--- src/rtl/efuse_readout.sv ---
// eFuse read capture: watches CSB/SCLK from the control FSM, deserialises DOUT
// LSB-first on SCLK falling edges and reports completion, compare result and truncation.
//
// state    | meaning
// ---------+---------------------------------------------------------------
// IDLE     | waiting for CSB to fall while the controller is in read mode
// CAPTURE  | shifting DOUT in on every SCLK falling edge
// DONE     | one cycle: publish the word, compare result and valid pulse
// WAIT_CSB | word published, ignore further SCLK until CSB returns high

module efuse_readout #(
  parameter int WIDTH = 32
) (
  input  logic             clk,
  input  logic             rst,
  input  logic [1:0]       mode,
  input  logic             CSB,
  input  logic             SCLK,
  input  logic             DOUT,
  input  logic [WIDTH-1:0] expected,
  output logic [WIDTH-1:0] data_out,
  output logic             data_valid,
  output logic             match,
  output logic             busy,
  output logic             short_read
);

  localparam int CW = $clog2(WIDTH) + 1;
  localparam int IW = (WIDTH > 1) ? $clog2(WIDTH) : 1;
  localparam logic [CW-1:0] LAST_BIT = CW'(WIDTH - 1);
  localparam logic [1:0] MODE_READ = 2'b10;

  typedef enum logic [1:0] {
    IDLE     = 2'd0,
    CAPTURE  = 2'd1,
    DONE     = 2'd2,
    WAIT_CSB = 2'd3
  } state_t;

  state_t           state_q, state_d;
  logic [CW-1:0]    bit_cnt_q, bit_cnt_d;
  logic [WIDTH-1:0] shift_reg_q, shift_reg_d;
  logic [WIDTH-1:0] data_out_q, data_out_d;
  logic             data_valid_q, data_valid_d;
  logic             match_q, match_d;
  logic             short_read_q, short_read_d;
  logic             csb_prev_q, csb_prev_d;
  logic             sclk_prev_q, sclk_prev_d;

  logic csb_fall;
  logic csb_high;
  logic sclk_fall;

  assign csb_fall  = csb_prev_q & ~CSB;
  assign csb_high  = CSB;
  assign sclk_fall = sclk_prev_q & ~SCLK;

  always_comb begin
    state_d      = state_q;
    bit_cnt_d    = bit_cnt_q;
    shift_reg_d  = shift_reg_q;
    data_out_d   = data_out_q;
    match_d      = match_q;
    data_valid_d = 1'b0;
    short_read_d = 1'b0;
    csb_prev_d   = CSB;
    sclk_prev_d  = SCLK;

    case (state_q)
      IDLE: begin
        if (csb_fall && (mode == MODE_READ)) begin
          state_d     = CAPTURE;
          bit_cnt_d   = '0;
          shift_reg_d = '0;
        end
      end

      CAPTURE: begin
        if (sclk_fall) begin
          shift_reg_d[bit_cnt_q[IW-1:0]] = DOUT;
          bit_cnt_d = bit_cnt_q + 1'b1;
        end
        // A final bit landing together with CSB rising still counts as complete.
        if (sclk_fall && (bit_cnt_q == LAST_BIT)) begin
          state_d = DONE;
        end else if (csb_high) begin
          state_d      = IDLE;
          short_read_d = 1'b1;
          match_d      = 1'b0;
        end
      end

      DONE: begin
        data_out_d   = shift_reg_q;
        match_d      = (shift_reg_q == expected);
        data_valid_d = 1'b1;
        state_d      = WAIT_CSB;
      end

      WAIT_CSB: begin
        if (csb_high) begin
          state_d = IDLE;
        end
      end

      default: state_d = IDLE;
    endcase
  end

  always_ff @(posedge clk) begin
    if (rst) begin
      state_q      <= IDLE;
      bit_cnt_q    <= '0;
      shift_reg_q  <= '0;
      data_out_q   <= '0;
      data_valid_q <= 1'b0;
      match_q      <= 1'b0;
      short_read_q <= 1'b0;
      // Idle strobe levels, so the first cycle after reset sees no edge.
      csb_prev_q   <= 1'b1;
      sclk_prev_q  <= 1'b0;
    end else begin
      state_q      <= state_d;
      bit_cnt_q    <= bit_cnt_d;
      shift_reg_q  <= shift_reg_d;
      data_out_q   <= data_out_d;
      data_valid_q <= data_valid_d;
      match_q      <= match_d;
      short_read_q <= short_read_d;
      csb_prev_q   <= csb_prev_d;
      sclk_prev_q  <= sclk_prev_d;
    end
  end

  assign data_out   = data_out_q;
  assign data_valid = data_valid_q;
  assign match      = match_q;
  assign short_read = short_read_q;
  assign busy       = (state_q != IDLE);

endmodule

--- config.mk ---
export PLATFORM = ihp-sg13g2
export DESIGN_NAME = efuse_readout
export DESIGN_NICKNAME = d
export VERILOG_FILES = /design/src/rtl/efuse_readout.sv
export SDC_FILE = /design/constraint.sdc
export NUM_CORES = 1
export LEC_CHECK = 0
export ABC_AREA = 0
export ABC_CLOCK_PERIOD_IN_PS = 1200
export BUFFER_PORTS_ARGS = -buffer_cell sg13g2_buf_2
export CORE_MARGIN = 24
export CORE_UTILIZATION = 53
export DETAILED_ROUTE_END_ITERATION = 16
export PLACE_DENSITY = 0.77
export SLEW_MARGIN = 20
export SYNTH_ARGS = -nofsm -noshare
export SYNTH_HDL_FRONTEND = slang
export SYNTH_SLANG_ARGS = --single-unit
--- constraint.sdc ---
create_clock -name clk -period 1.2 [get_ports clk]
set_input_delay 0.12 -clock clk [delete_from_list [all_inputs] [get_ports clk]]
set_output_delay 0.12 -clock clk [all_outputs]
set_load 0.01 [all_outputs]
# ---- After elaboration in Yosys (flattened, before gate mapping)
# Cells that the tools add are included.
dict set report totals {
  reg_bits 77
  inputBits 39
}
dict set report classes {
  add_sub_neg 1
  n_lt_le_gt_ge 2
  eq_ne 10
  mux 18
  n_bitwise 5
  n_reduce_logical 10
}
# operator count
set op_table {}
lappend op_table {{two-way mux 32 bit} 2}
lappend op_table {{case mux 32 bit (2 select lines)} 1}
lappend op_table {{bitwise mux 32 bit} 1}
lappend op_table {{equality test 32 bit} 1}
lappend op_table {{two-way mux 6 bit} 2}
lappend op_table {{case mux 6 bit (2 select lines)} 1}
lappend op_table {{!= test 2 bit, second input constant} 4}
lappend op_table {{case mux 2 bit (4 select lines)} 1}
lappend op_table {{adder 6 x 1 -> 6 bit, second input constant} 1}
lappend op_table {{equality test 2 bit, second input constant} 3}
lappend op_table {{equality test 6 x 5 -> 1 bit, second input constant} 1}
lappend op_table {{< comparator 5 x 6 -> 1 bit, second input constant} 1}
lappend op_table {{two-way mux 2 bit} 3}
lappend op_table {{AND reduction 3 bit} 2}
lappend op_table {{nonzero test 2 bit} 3}
lappend op_table {{demux 1 bit (select 5 bit)} 1}
lappend op_table {{>= comparator 5 x 1 -> 1 bit, second input constant} 1}
lappend op_table {{two-way mux 1 bit} 5}
lappend op_table {{logical AND 1 bit} 3}
lappend op_table {{NOT 1 bit} 3}
lappend op_table {{OR reduction 3 bit} 1}
lappend op_table {{bitwise AND 1 bit} 2}
lappend op_table {{equality test 2 x 1 -> 1 bit, second input constant} 1}
lappend op_table {{logical NOT 2 bit} 1}
lappend op_table {{case mux 1 bit (2 select lines)} 1}

# ---- Depth between registers and ports, before layout
# Gate-level depths: netlist of the first run.
dict set report depth {
  depth_word 7
  depth_mapped 9
  mapped_depth_nobuf 5
}

# ---- Worst setup path after synthesis of the first run
# OpenSTA, ideal clock, no wires.
dict set report synth_timing {
  path_type {register -> register}
  startpoint {register state_q[0]}
  endpoint {register shift_reg_q[17]}
  setup_ns 0.126
  arrival_ns 0.910
  required_time_ns 1.074
  setup_slack_ns 0.163
  path_stages_with_launch 10
  n_path_buf 4
  period_less_slack_ns 1.037
  path_cell_list {dfrbpq_1 buf_16 nand2b_2 buf_8 nor2_2 and2_1 buf_8 buf_16 nand3_1 a21oi_1}
}
dict set report synth_between {
  elab_chain_cells 3
}
# item line_no
set synth_rtl {}
lappend synth_rtl {{from (decl)} 40} ;# state_t state_q, state_d;
lappend synth_rtl {{from (signal assigned)} 123} ;# state_q <= state_d;
lappend synth_rtl {{equality test 2 x 1 -> 1 bit or logical NOT 2 bit (tied branches)} 69} ;# case (state_q)
lappend synth_rtl {{!= test 2 bit (no line) or nonzero test 2 bit (tied branches)} --}
lappend synth_rtl {{AND reduction 3 bit (no line)} --}
lappend synth_rtl {{to (signal assigned)} 125} ;# shift_reg_q <= shift_reg_d;
lappend synth_rtl {{to (decl)} 42} ;# logic [WIDTH-1:0] shift_reg_q, shift_reg_d;
# Parallel ways exist; a longest one is shown, timed or not.
# A chain may end at the register's enable or synchronous reset.

# ---- Worst setup path in the final report of the first run
dict set report layout_timing {
  startpoint {input port SCLK}
  endpoint {register shift_reg_q[1]}
}
dict set report layout_between {
  elab_chain_cells 4
}
# item line_no
set layout_rtl {}
lappend layout_rtl {{from (decl)} 18} ;# input logic SCLK,
lappend layout_rtl {{NOT 1 bit} 56} ;# assign sclk_fall = sclk_prev_q & ~SCLK;
lappend layout_rtl {{bitwise AND 1 bit} 56}
lappend layout_rtl {{!= test 2 bit (no line)} --}
lappend layout_rtl {{AND reduction 3 bit (no line)} --}
# No other way between the ends.

==> impl_results.md, run 1 <==
- Post-route DRC: 0
- Top cells by area, synth: dfrbpq_1, a21oi_1, nand2_1, o21ai_1, xnor2_1
- Layout Skew: 0.00447 ns
- # port buffers: 74
- Final Hold Vio Count: 0
- Wire length per cell: around 25 um
- PwrDens: around 580 nW/um2
- Antenna diode count: 0
- Violated checks: fanout limit
- IO Pins: 75
- Antenna-violating nets left: 0
- Die W: 168 um
- Top cell type's share of synthesized area: 49.4%
- CTS tree: built
- Pwr Total: approximately 5.4 mW
- Int Power: 4.57 mW
- Number of synthesized register bits: a little under 80
- Die area: between 20000 and 30000 um2
- WS Path Type: in -> reg
- Grt total ovfl: 0
- Max-Cap Viols: 0
- Fillers: 724
- Min-delay worst type: in -> reg
- Layout Nets: slightly below 700
- Root buf cell: buf_4
- Post-route cell area: 9260 um2
- Switching power: 0.819 mW
- Crit path arrival time: 1.36 ns
- Drt via density: 5.81
- Routed wire length: between 15000 and 20000 um
- GRT Total Usage: 7.94%
- Tightest Pin Transition: roughly 0.22 ns
- Unrepaired setup endpoints after global routing: yes
- Startpoint types: primary input
- Max-slew headroom: 91.2%
- Starting density of the core: 54.5%
- Synth warnings: 1
- Crit path capture type: register
- Seq pwr share: 64.5%
- Placed Area: ~8800 um2
- Share of the yosys chip area belonging to registers: 49.4%
- Peak VDD IR: between 7000 and 8000 uV
- Clk buf depth: 2
- Gp weighted congestion: 0.523
- Number of global-route vias before repair: 3825
- Setup TNS Final: 0 ns
- Final setup fails: 0
- Largest net degree at the start of global routing: 17
- Iter 0 DRT Violations: 211
- Syn_area_per_cell: 16.1 um2
- Fmax: 870 MHz
- LEAKAGE: about 340 nW
- Mapped Cells: 473
- Sw frac: between 10% and 20%
- Die Y: about 170 um
- Detailed-route via count: between 3000 and 4000
- Non-filler cells in the finished layout: 658
- Clock group share of total power: between 30% and 40%
- H-tree depth: 4
- Combinational share of power: roughly 4.0%
- Final worst-path cycle share: 95.8%
- DPL Wire Length: around 13000 um
- Layout Utilization: 66.1%
- Core area: 14000 um2
- Worst-skew pair later-pin latency: 0.33 ns
- Site row count: 31
- Clk slew on worst S/H paths: 0.03 ns
- Max-fanout violation count: 1
- Pre-Repair DR Iteration Count: 5
- Worst Path Required: 1.41 ns
- Clk sinks: 77
- CTS buffer count: 17
- Synthesized area: 7630 um2
- Yosys cell types: 35
- P&R area growth vs syn: 21.3%
- Placed Cells incl. Taps: between 600 and 700
- Final Slew Violations: 0
- Crit Path Max Fanout: 8
- Initial antenna violation count: 0
- Min cycle time layout: 1.15 ns
- Outcome: finished, violations left
- Share of cells above drive strength 1: 18.8%
- First-pass GRT wire length: 25500 um
- Post-synth top area cell: dfrbpq_1
- Tap Count: 0
==> power by group through the flow <==
stage	clock, mW	combinational, mW	sequential (mW)
final	1.70	0.214	3.48
after global routing	1.83	0.237	3.47
after CTS	1.73	0.206	3.48
after detailed placement	0	0.199	3.51
after global placement	0	0.195	3.51
after floorplan	0	0.128	3.51
==> layout by cell type (no fill, tap or decap), types with 3 or more instances in the layout <==
cell type / instances
nand2_1: 96
a21oi_1: 95
buf_2: 85
tiehi: 77
dfrbpq_1: 76
buf_1: 41
o21ai_1: 32
nand3_1: 23
xnor2_1: 20
buf_8: 17
xor2_1: 13
nor2_1: 12
nand4_1: 7
nor2_2: 6
mux2_1: 6
inv_1: 5
nor2b_1: 5
nor2b_2: 4
nor3_1: 4
nor4_1: 4
buf_4: 4
and3_1: 3
and2_1: 3
dlygate4sd3_1: 3
==> worst paths after layout <==
check	start	end	slack [ns]	depth (start not counted)
min reg2reg	match$_SDFFE_PP0P_	match$_SDFFE_PP0P_	0.30	2
min	expected[19]	match$_SDFFE_PP0P_	0.07	4
max reg2reg	bit_cnt_q[1]$_SDFFE_PP0P_	shift_reg_q[10]$_SDFFE_PP0P_	0.09	4
max	SCLK	shift_reg_q[1]$_SDFFE_PP0P_	0.05	8
==> metal layers <==
| metal | track usage (%) | up-vias | routed length, um | share of wire (%) |
|---|---|---|---|---|
| Metal1 | - | 1955 | - | - |
| Metal2 | 20.0 | 1725 | 8190 | 50 |
| Metal3 | 12.4 | 144 | 7350 | 45 |
| Metal4 | 0.143 | 0 | 780 | 4.8 |
| Metal5 | 0 | - | 0 | 0 |
==> state kept, by name, summed over array words and instances, names as in the netlist <==
name and flops:
bit_cnt_q 6, data_valid 1, sclk_prev_q 1, match 1, csb_prev_q 1, data_out 32, state_q 2, shift_reg_q 32
short_read 1
==> worst max-delay path: stages <==
cell and delay, ns:
dlygate4sd3_1 0.36, buf_2 0.08, nand2b_2 0.14, nor2_2 0.10
and2_1 0.18, buf_2 0.17, nand3_1 0.12, a21oi_1 0.09
==> cells by family (layout without fill, tap and decap cells) <==
family | Yosys count | count (layout) | synth area share [%]
and+or+nand+nor | 178 | 178 | 19.9
AOI/OAI and AO/OA | 131 | 131 | 15.7
DFF | 77 | 77 | 49.4
buffers and inverters | 47 | 156 | 7.09
xor gates and xnor gates | 33 | 33 | 6.28
muxes | 6 | 6 | 1.43
other | 1 | 77 | 0.0951
==> cells in the mapped netlist <==
| library cell | number |
|---|---|
| nor2b_2 | 3 |
| or2_1 | 2 |
| nand2_2 | 1 |
| a22oi_1 | 2 |
| a221oi_1 | 1 |
| buf_2 | 12 |
| xnor2_1 | 20 |
| and2_1 | 3 |
| mux2_1 | 6 |
| and3_1 | 3 |
| inv_1 | 2 |
| buf_1 | 18 |
| a21oi_1 | 95 |
| nor4_2 | 2 |
| nor2_1 | 12 |
| nor4_1 | 4 |
| nor3_2 | 1 |
| buf_8 | 2 |
| xor2_1 | 13 |
| o21ai_1 | 32 |
| tiehi | 1 |
| nand2_1 | 96 |
| nand2b_1 | 2 |
| dfrbpq_1 | 77 |
| nor2_2 | 6 |
| a21o_1 | 1 |
| buf_4 | 10 |
| nor2b_1 | 6 |
| nand3b_1 | 1 |
| buf_16 | 2 |
| nor3_1 | 4 |
| nand2b_2 | 2 |
| nand3_1 | 23 |
| inv_2 | 1 |
| nand4_1 | 7 |
==> cell type report <==
class	instances	area, um2	share of cell area, %
Timing Repair Buffer	133	1180	12.8
Clock inverter	3	16.3	0.176
Clock buffer	17	392	4.23
Multi-Input combinational cell	348	3310	35.8
Inverter	3	18.1	0.196
Tie cell	77	559	6.04
Sequential cell	77	3770	40.8
==> metrics by stage <==
stage	setup WS, ns	hold slack (ns)
after floorplan	0.163	0.210
after global placement	0.0139	0.285
after detailed placement	0.0336	0.290
after CTS	0.0569	0.0618
after global routing	-0.0205	0.0671
final	0.0506	0.0744
==> what timing repair did <==
action | CTS | global route
pin swaps | 0 | 2
endpoints found under the hold margin | 3 | 0
endpoints found under the setup margin | 1 | 16
hold buffers | 3 | 0
resized for setup | 1 | 5
setup buffers | 0 | 2
Note: power is estimated with default switching activity, not from simulation.
==> run 2: changes to the inputs <==
CELL_PAD_IN_SITES_DETAIL_PLACEMENT = 1   (was unset)
CELL_PAD_IN_SITES_GLOBAL_PLACEMENT = 2   (was unset)
CORE_UTILIZATION = 37   (was 53)
PLACE_DENSITY = 0.81   (was 0.77)
==> run 2 against run 1 <==
Against the previous run: the flow still finishes with violations (fanout limit); maximum frequency rose by 0.45%; global-route usage fell by 1.1 points; sequential power barely moved; utilization fell by 17 points; clock skew rose by 0.0015 ns; first-iteration DRC count fell by 21%; sequential share of layout area fell by 2.3 points.
==> impl_results.md, run 2 (synthesized netlist as in run 1, its figures left out) <==
- Layout Skew: 0.00592 ns (+0.00146 ns)
- Max-slew headroom: 90.2% (-0.98 points)
- GRT Total Usage: 6.82% (-1.1 points)
- Startpoint types: primary input
- Final Hold Vio Count: 0 (unchanged)
- Crit. Startpoint: SCLK
- RR Endpoint: shift_reg_q[14]$_SDFFE_PP0P_
- Die W: 192 um (+14%)
- Share of cells above drive strength 1: 20.2% (+1.4 points)
- Max-Cap Viols: 0 (unchanged)
- H-tree depth: 4 (unchanged)
- CTS tree: built
- Post-route DRC: 0 (unchanged)
- Setup TNS Final: 0 ns (unchanged)
- DPL Wire Length: 14800 um (+13%)
- Fillers: 1411 (+95%)
- WS Path Type: in -> reg
- Min-delay worst type: in -> reg
- Crit path max-delay cell type: dlygate4sd3_1
- Detailed-route via count: 3723 (-2.6%)
- Clk slew on worst S/H paths: 0.03 ns (about the same)
- CTS buffer count: 17 (unchanged)
- Die area: 36700 um2 (+30%)
- Largest net degree at the start of global routing: 17 (unchanged)
- Peak VDD IR: 7420 uV (-6.2%)
- Max-fanout violation count: 1 (unchanged)
- Initial antenna violation count: 0 (unchanged)
- Crit path capture type: register
- PwrDens: 670 nW/um2 (+15%)
- Worst Path Required: 1.37 ns (-0.04 ns)
- Pre-Repair DR Iteration Count: 4 (-1)
- Iter 0 DRT Violations: 167 (-21%)
- Routed wire length: 18400 um (+12%)
- Final setup fails: 0 (unchanged)
- Worst R2R Start: bit_cnt_q[1]$_SDFFE_PP0P_
- Number of global-route vias before repair: 3987 (+4.2%)
- IO Pins: 75 (unchanged)
- P&R area growth vs syn: 28.5%
- Most frequent cells in the layout: nand2_1, a21oi_1, buf_2
- Setup WS post-layout: 0.0558 ns (+0.00514 ns)
- Layout Nets: 710 (+2.0%)
- Crit path arrival time: 1.31 ns (-0.05 ns)
- Core area: 20100 um2 (+43%)
- Worst Setup EP: shift_reg_q[14]$_SDFFE_PP0P_
- Most used cell, CP: buf_2
- Site row count: 37 (+19%)
- DP Worst Slack: 0.0284 ns (-0.00512 ns)
- Final worst-path cycle share: 95.4% (-0.43 points)
- Root buf cell: buf_8
- Critical path cell sequence: dlygate4sd3_1, buf_2, nand2b_2, nor2_1, o21ai_1, buf_2, buf_2, o21ai_1, a21oi_1
- Die Y: 192 um (+14%)
- Violated checks: fanout limit
- Grt total ovfl: 0 (unchanged)
- LEAKAGE: 629 nW (+85%)
- Clk buf depth: 2 (unchanged)
- Worst-skew pair later-pin latency: 0.29 ns (-0.04 ns)
- Wire length per cell: 27.3 um (+10%)
- Min cycle time layout: 1.14 ns (-0.00514 ns)
- Commonest non-fill, non-tap cell in the layout: nand2_1
- Starting density of the core: 38.0% (-16 points)
- Antenna diode count: 0 (unchanged)
- Final Slew Violations: 0 (unchanged)
- Tightest Pin Transition: 0.245 ns (+0.0245 ns)
- Fmax: 874 MHz (+0.45%)
- First-pass GRT wire length: 27600 um (+8.3%)
- # port buffers: 74 (unchanged)
- Clk sinks: 77 (unchanged)
- R2r setup slk: 0.08 ns (about the same)
- Crit Path Max Fanout: 5 (-3)
- Drt via density: 5.54 (-4.7%)
- Tap Count: 0 (unchanged)
- Cells on worst reg2reg path: 5 (+1)
- Gp weighted congestion: 0.520 (-0.46%)
- Antenna-violating nets left: 0 (unchanged)
- Worst stage delay on the critical path: 0.36 ns (about the same)
- Outcome: finished, violations left
run 2: routing by layer:
layer   GRT usage (%)  routed length [um]  up-vias
Metal4              0                 213        0
Metal5              0                   0        -
Metal2           16.4                9600     1700
Metal3           11.4                8540       43
Metal1              -                   -     1980
run 2: worst min path at each step:
| stage | from | to | slack [ns] | cells past startpoint |
|---|---|---|---|---|
| after floorplan | SCLK | sclk_prev_q$_SDFF_PP0_ | 0.21 | 1 |
| after global placement | data_out[25]$_SDFFE_PP0P_ | data_out[25]$_SDFFE_PP0P_ | 0.29 | 2 |
| after detailed placement | data_out[23]$_SDFFE_PP0P_ | data_out[23]$_SDFFE_PP0P_ | 0.29 | 2 |
| after CTS | CSB | state_q[0]$_SDFFE_PP0P_ | 0.03 | 2 |
| after global routing | CSB | state_q[0]$_SDFFE_PP0P_ | 0.03 | 2 |
| final | CSB | state_q[0]$_SDFFE_PP0P_ | 0.04 | 2 |
run 2: per-stage QoR:
stage               power, mW  instances  cell area (um2)  hold slack (ns)  util [%]
global placement         3.72        643             8920            0.288      44.4
CTS                      6.60        664             9700           0.0324      48.3
global route             6.75        672             9810           0.0348      48.8
floorplan                3.64        549             8180            0.210         -
detailed placement       3.72        643             8920            0.292      44.4
finish                   6.57        672             9810           0.0448      48.8
run 2: area by class of cell:
class	instances	area, um2	share of cell area [%]
flip-flops and latches	77	3770	38.5
repair buffers	147	1360	13.9
tie cells	77	559	5.70
clock inverters	3	16.3	0.167
multi-input cells	348	3330	34.0
clock buffers	17	749	7.64
inverters	3	18.1	0.185
run 2: what timing repair did:
action,in CTS,in global routing
endpoints found under the hold margin,1,0
endpoints found under the setup margin,0,48
setup buffers,0,8
hold buffers,1,0
resized for setup,0,12
run 2: critical path: cells and delay by family:
family	cells	cell delay, ns
AOI/OAI and AO/OA	3	0.29
buffers and inverters	4	0.68
and+or+nand+nor	2	0.22
run 2: where the power goes:
group,switching [mW],internal (mW)
Clock,0.866,2.00
Combinational,0.136,0.0881
Sequential,0.00349,3.48
==> run 3: changes to the inputs <==
RECOVER_POWER = 25   (was unset)
==> run 3 against run 2 <==
Against the previous run: the flow still finishes with violations (fanout limit); count of clock-buffer cells in the layout is the same; largest cell class unchanged; flip-flop and latch count is the same; maximum frequency shrank 0.67%; via count grew 0.30%; design area shrank 0.48%; critical path depth is the same; hold slack gained 0.0074 ns; combinational power is essentially flat.
==> impl_results.md, run 3 (synthesized netlist as in run 1, its figures left out) <==
- Violated checks: fanout limit
- Wire length per cell: 27.2 um (-0.27%)
- Crit Path Max Fanout: 5 (unchanged)
- Clk sinks: 77 (unchanged)
- CTS tree: built
- IO Pins: 75 (unchanged)
- Tightest Pin Transition: 0.239 ns (-0.00574 ns)
- Post-route DRC: 0 (unchanged)
- Final worst-path cycle share: 96.0% (+0.65 points)
- DPL Wire Length: 14800 um (unchanged)
- Final Hold Vio Count: 0 (unchanged)
- Fmax: 868 MHz (-0.67%)
- Setup TNS Final: 0 ns (unchanged)
- Pwr Total: 6.57 mW (about the same)
- Clk slew on worst S/H paths: 0.03 ns (about the same)
- DP Worst Slack: 0.0284 ns (unchanged)
- Gp weighted congestion: 0.520 (unchanged)
- Crit path capture type: register
- Tap Count: 0 (unchanged)
- Layout Skew: 0.00719 ns (+0.00127 ns)
- Min cycle time layout: 1.15 ns (+0.00777 ns)
- Antenna diode count: 0 (unchanged)
- Non-filler cells in the finished layout: 672 (unchanged)
- Max-Cap Viols: 0 (unchanged)
- Number of global-route vias before repair: 3987 (unchanged)
- Outcome: finished, violations left
- Largest net degree at the start of global routing: 17 (unchanged)
- # port buffers: 74 (unchanged)
- Routed wire length: 18300 um (-0.27%)
- Crit path arrival time: 1.32 ns (about the same)
- Detailed-route via count: 3734 (+0.30%)
- P&R area growth vs syn: 27.9%
- Startpoint types: primary input
- Site row count: 37 (unchanged)
- Starting density of the core: 38.0% (unchanged)
- Root buf cell: buf_8
- Drt via density: 5.56 (+0.30%)
- Grt total ovfl: 0 (unchanged)
- Placed Cells incl. Taps: 643 (unchanged)
- Core area: 20100 um2 (unchanged)
- Commonest non-fill, non-tap cell in the layout: nand2_1
- Clk buf depth: 2 (unchanged)
- Die Y: 192 um (unchanged)
- Antenna-violating nets left: 0 (unchanged)
- PwrDens: 673 nW/um2 (+0.46%)
- WS Path Type: in -> reg
- Final Slew Violations: 0 (unchanged)
- Pre-Repair DR Iteration Count: 4 (unchanged)
- Layout Nets: 710 (unchanged)
- H-tree depth: 4 (unchanged)
- Iter 0 DRT Violations: 158 (-5.4%)
- Min-delay worst type: in -> reg
- Worst Path Required: 1.37 ns (about the same)
- Worst-skew pair later-pin latency: 0.30 ns (about the same)
- First-pass GRT wire length: 27600 um (unchanged)
- GRT Total Usage: 6.82% (unchanged)
- Initial antenna violation count: 0 (unchanged)
- Die W: 192 um (unchanged)
- Max-slew headroom: 90.5% (+0.23 points)
- Max-fanout violation count: 1 (unchanged)
- Final setup fails: 0 (unchanged)
- Hold slack: 0.0522 ns (+0.00741 ns)
- Setup WS post-layout: 0.0480 ns (-0.00777 ns)
- LEAKAGE: 628 nW (-0.24%)
- Most frequent cells in the layout: nand2_1, a21oi_1, tiehi
- Share of cells above drive strength 1: 16.4% (-3.9 points)
- Peak VDD IR: 7420 uV (about the same)
- Die area: 36700 um2 (unchanged)
- CTS buffer count: 17 (unchanged)
-- run 3: cell count changes in the layout (fill, tap and decap cells not counted) --
cell,change
buf_1,+26
buf_2,-26
-- run 3: metrics by stage --
stage                     util [%]  area, um2
final                         48.6       9760
after global routing          48.6       9760
after CTS                     48.3       9700
after floorplan                  -       8180
after detailed placement      44.4       8920
after global placement        44.4       8920
-- run 3: critical path: stages --
cell	delay (ns)
dlygate4sd3_1	0.36
buf_2	0.09
nand2b_2	0.14
nor2_1	0.08
o21ai_1	0.10
buf_2	0.12
buf_2	0.11
o21ai_1	0.12
a21oi_1	0.08
-- run 3: metal layers --
metal | global-route usage [%] | part of all wire [%] | up-vias | wire length (um)
Metal3 | 11.4 | 47 | 44 | 8520
Metal1 | - | - | 1980 | -
Metal5 | 0 | 0 | - | 0
Metal2 | 16.4 | 52 | 1710 | 9540
Metal4 | 0 | 1.4 | 0 | 250
-- run 3: path summary, 6_finish.rpt --
| check | cells past startpoint | start | slack [ns] | end |
|---|---|---|---|---|
| setup reg to reg | 5 | bit_cnt_q[1]$_SDFFE_PP0P_ | 0.08 | shift_reg_q[14]$_SDFFE_PP0P_ |
| hold / removal | 2 | CSB | 0.05 | state_q[0]$_SDFFE_PP0P_ |
| hold reg to reg | 2 | data_out[6]$_SDFFE_PP0P_ | 0.30 | data_out[6]$_SDFFE_PP0P_ |
| setup / recovery | 9 | SCLK | 0.05 | shift_reg_q[14]$_SDFFE_PP0P_ |
-- run 3: timing repair --
item | in CTS | in global routing
resized for setup | 0 | 12
hold buffers | 1 | 0
endpoints found under the setup margin | 0 | 48
endpoints found under the hold margin | 1 | 0
setup buffers | 0 | 8
-- run 3: layout make-up --
cell class	count	area (um2)
Clock inverter	3	16.3
Multi-Input combinational cell	348	3330
Tie cell	77	559
Fill cell	1426	10300
Sequential cell	77	3770
Clock buffer	17	749
Inverter	3	18.1
Timing Repair Buffer	147	1310
-- run 3: where the power goes --
group,total [mW],switching (mW),internal [mW]
Combinational,0.224,0.136,0.0876
Clock,2.86,0.864,2.00
Sequential,3.48,0.00354,3.48
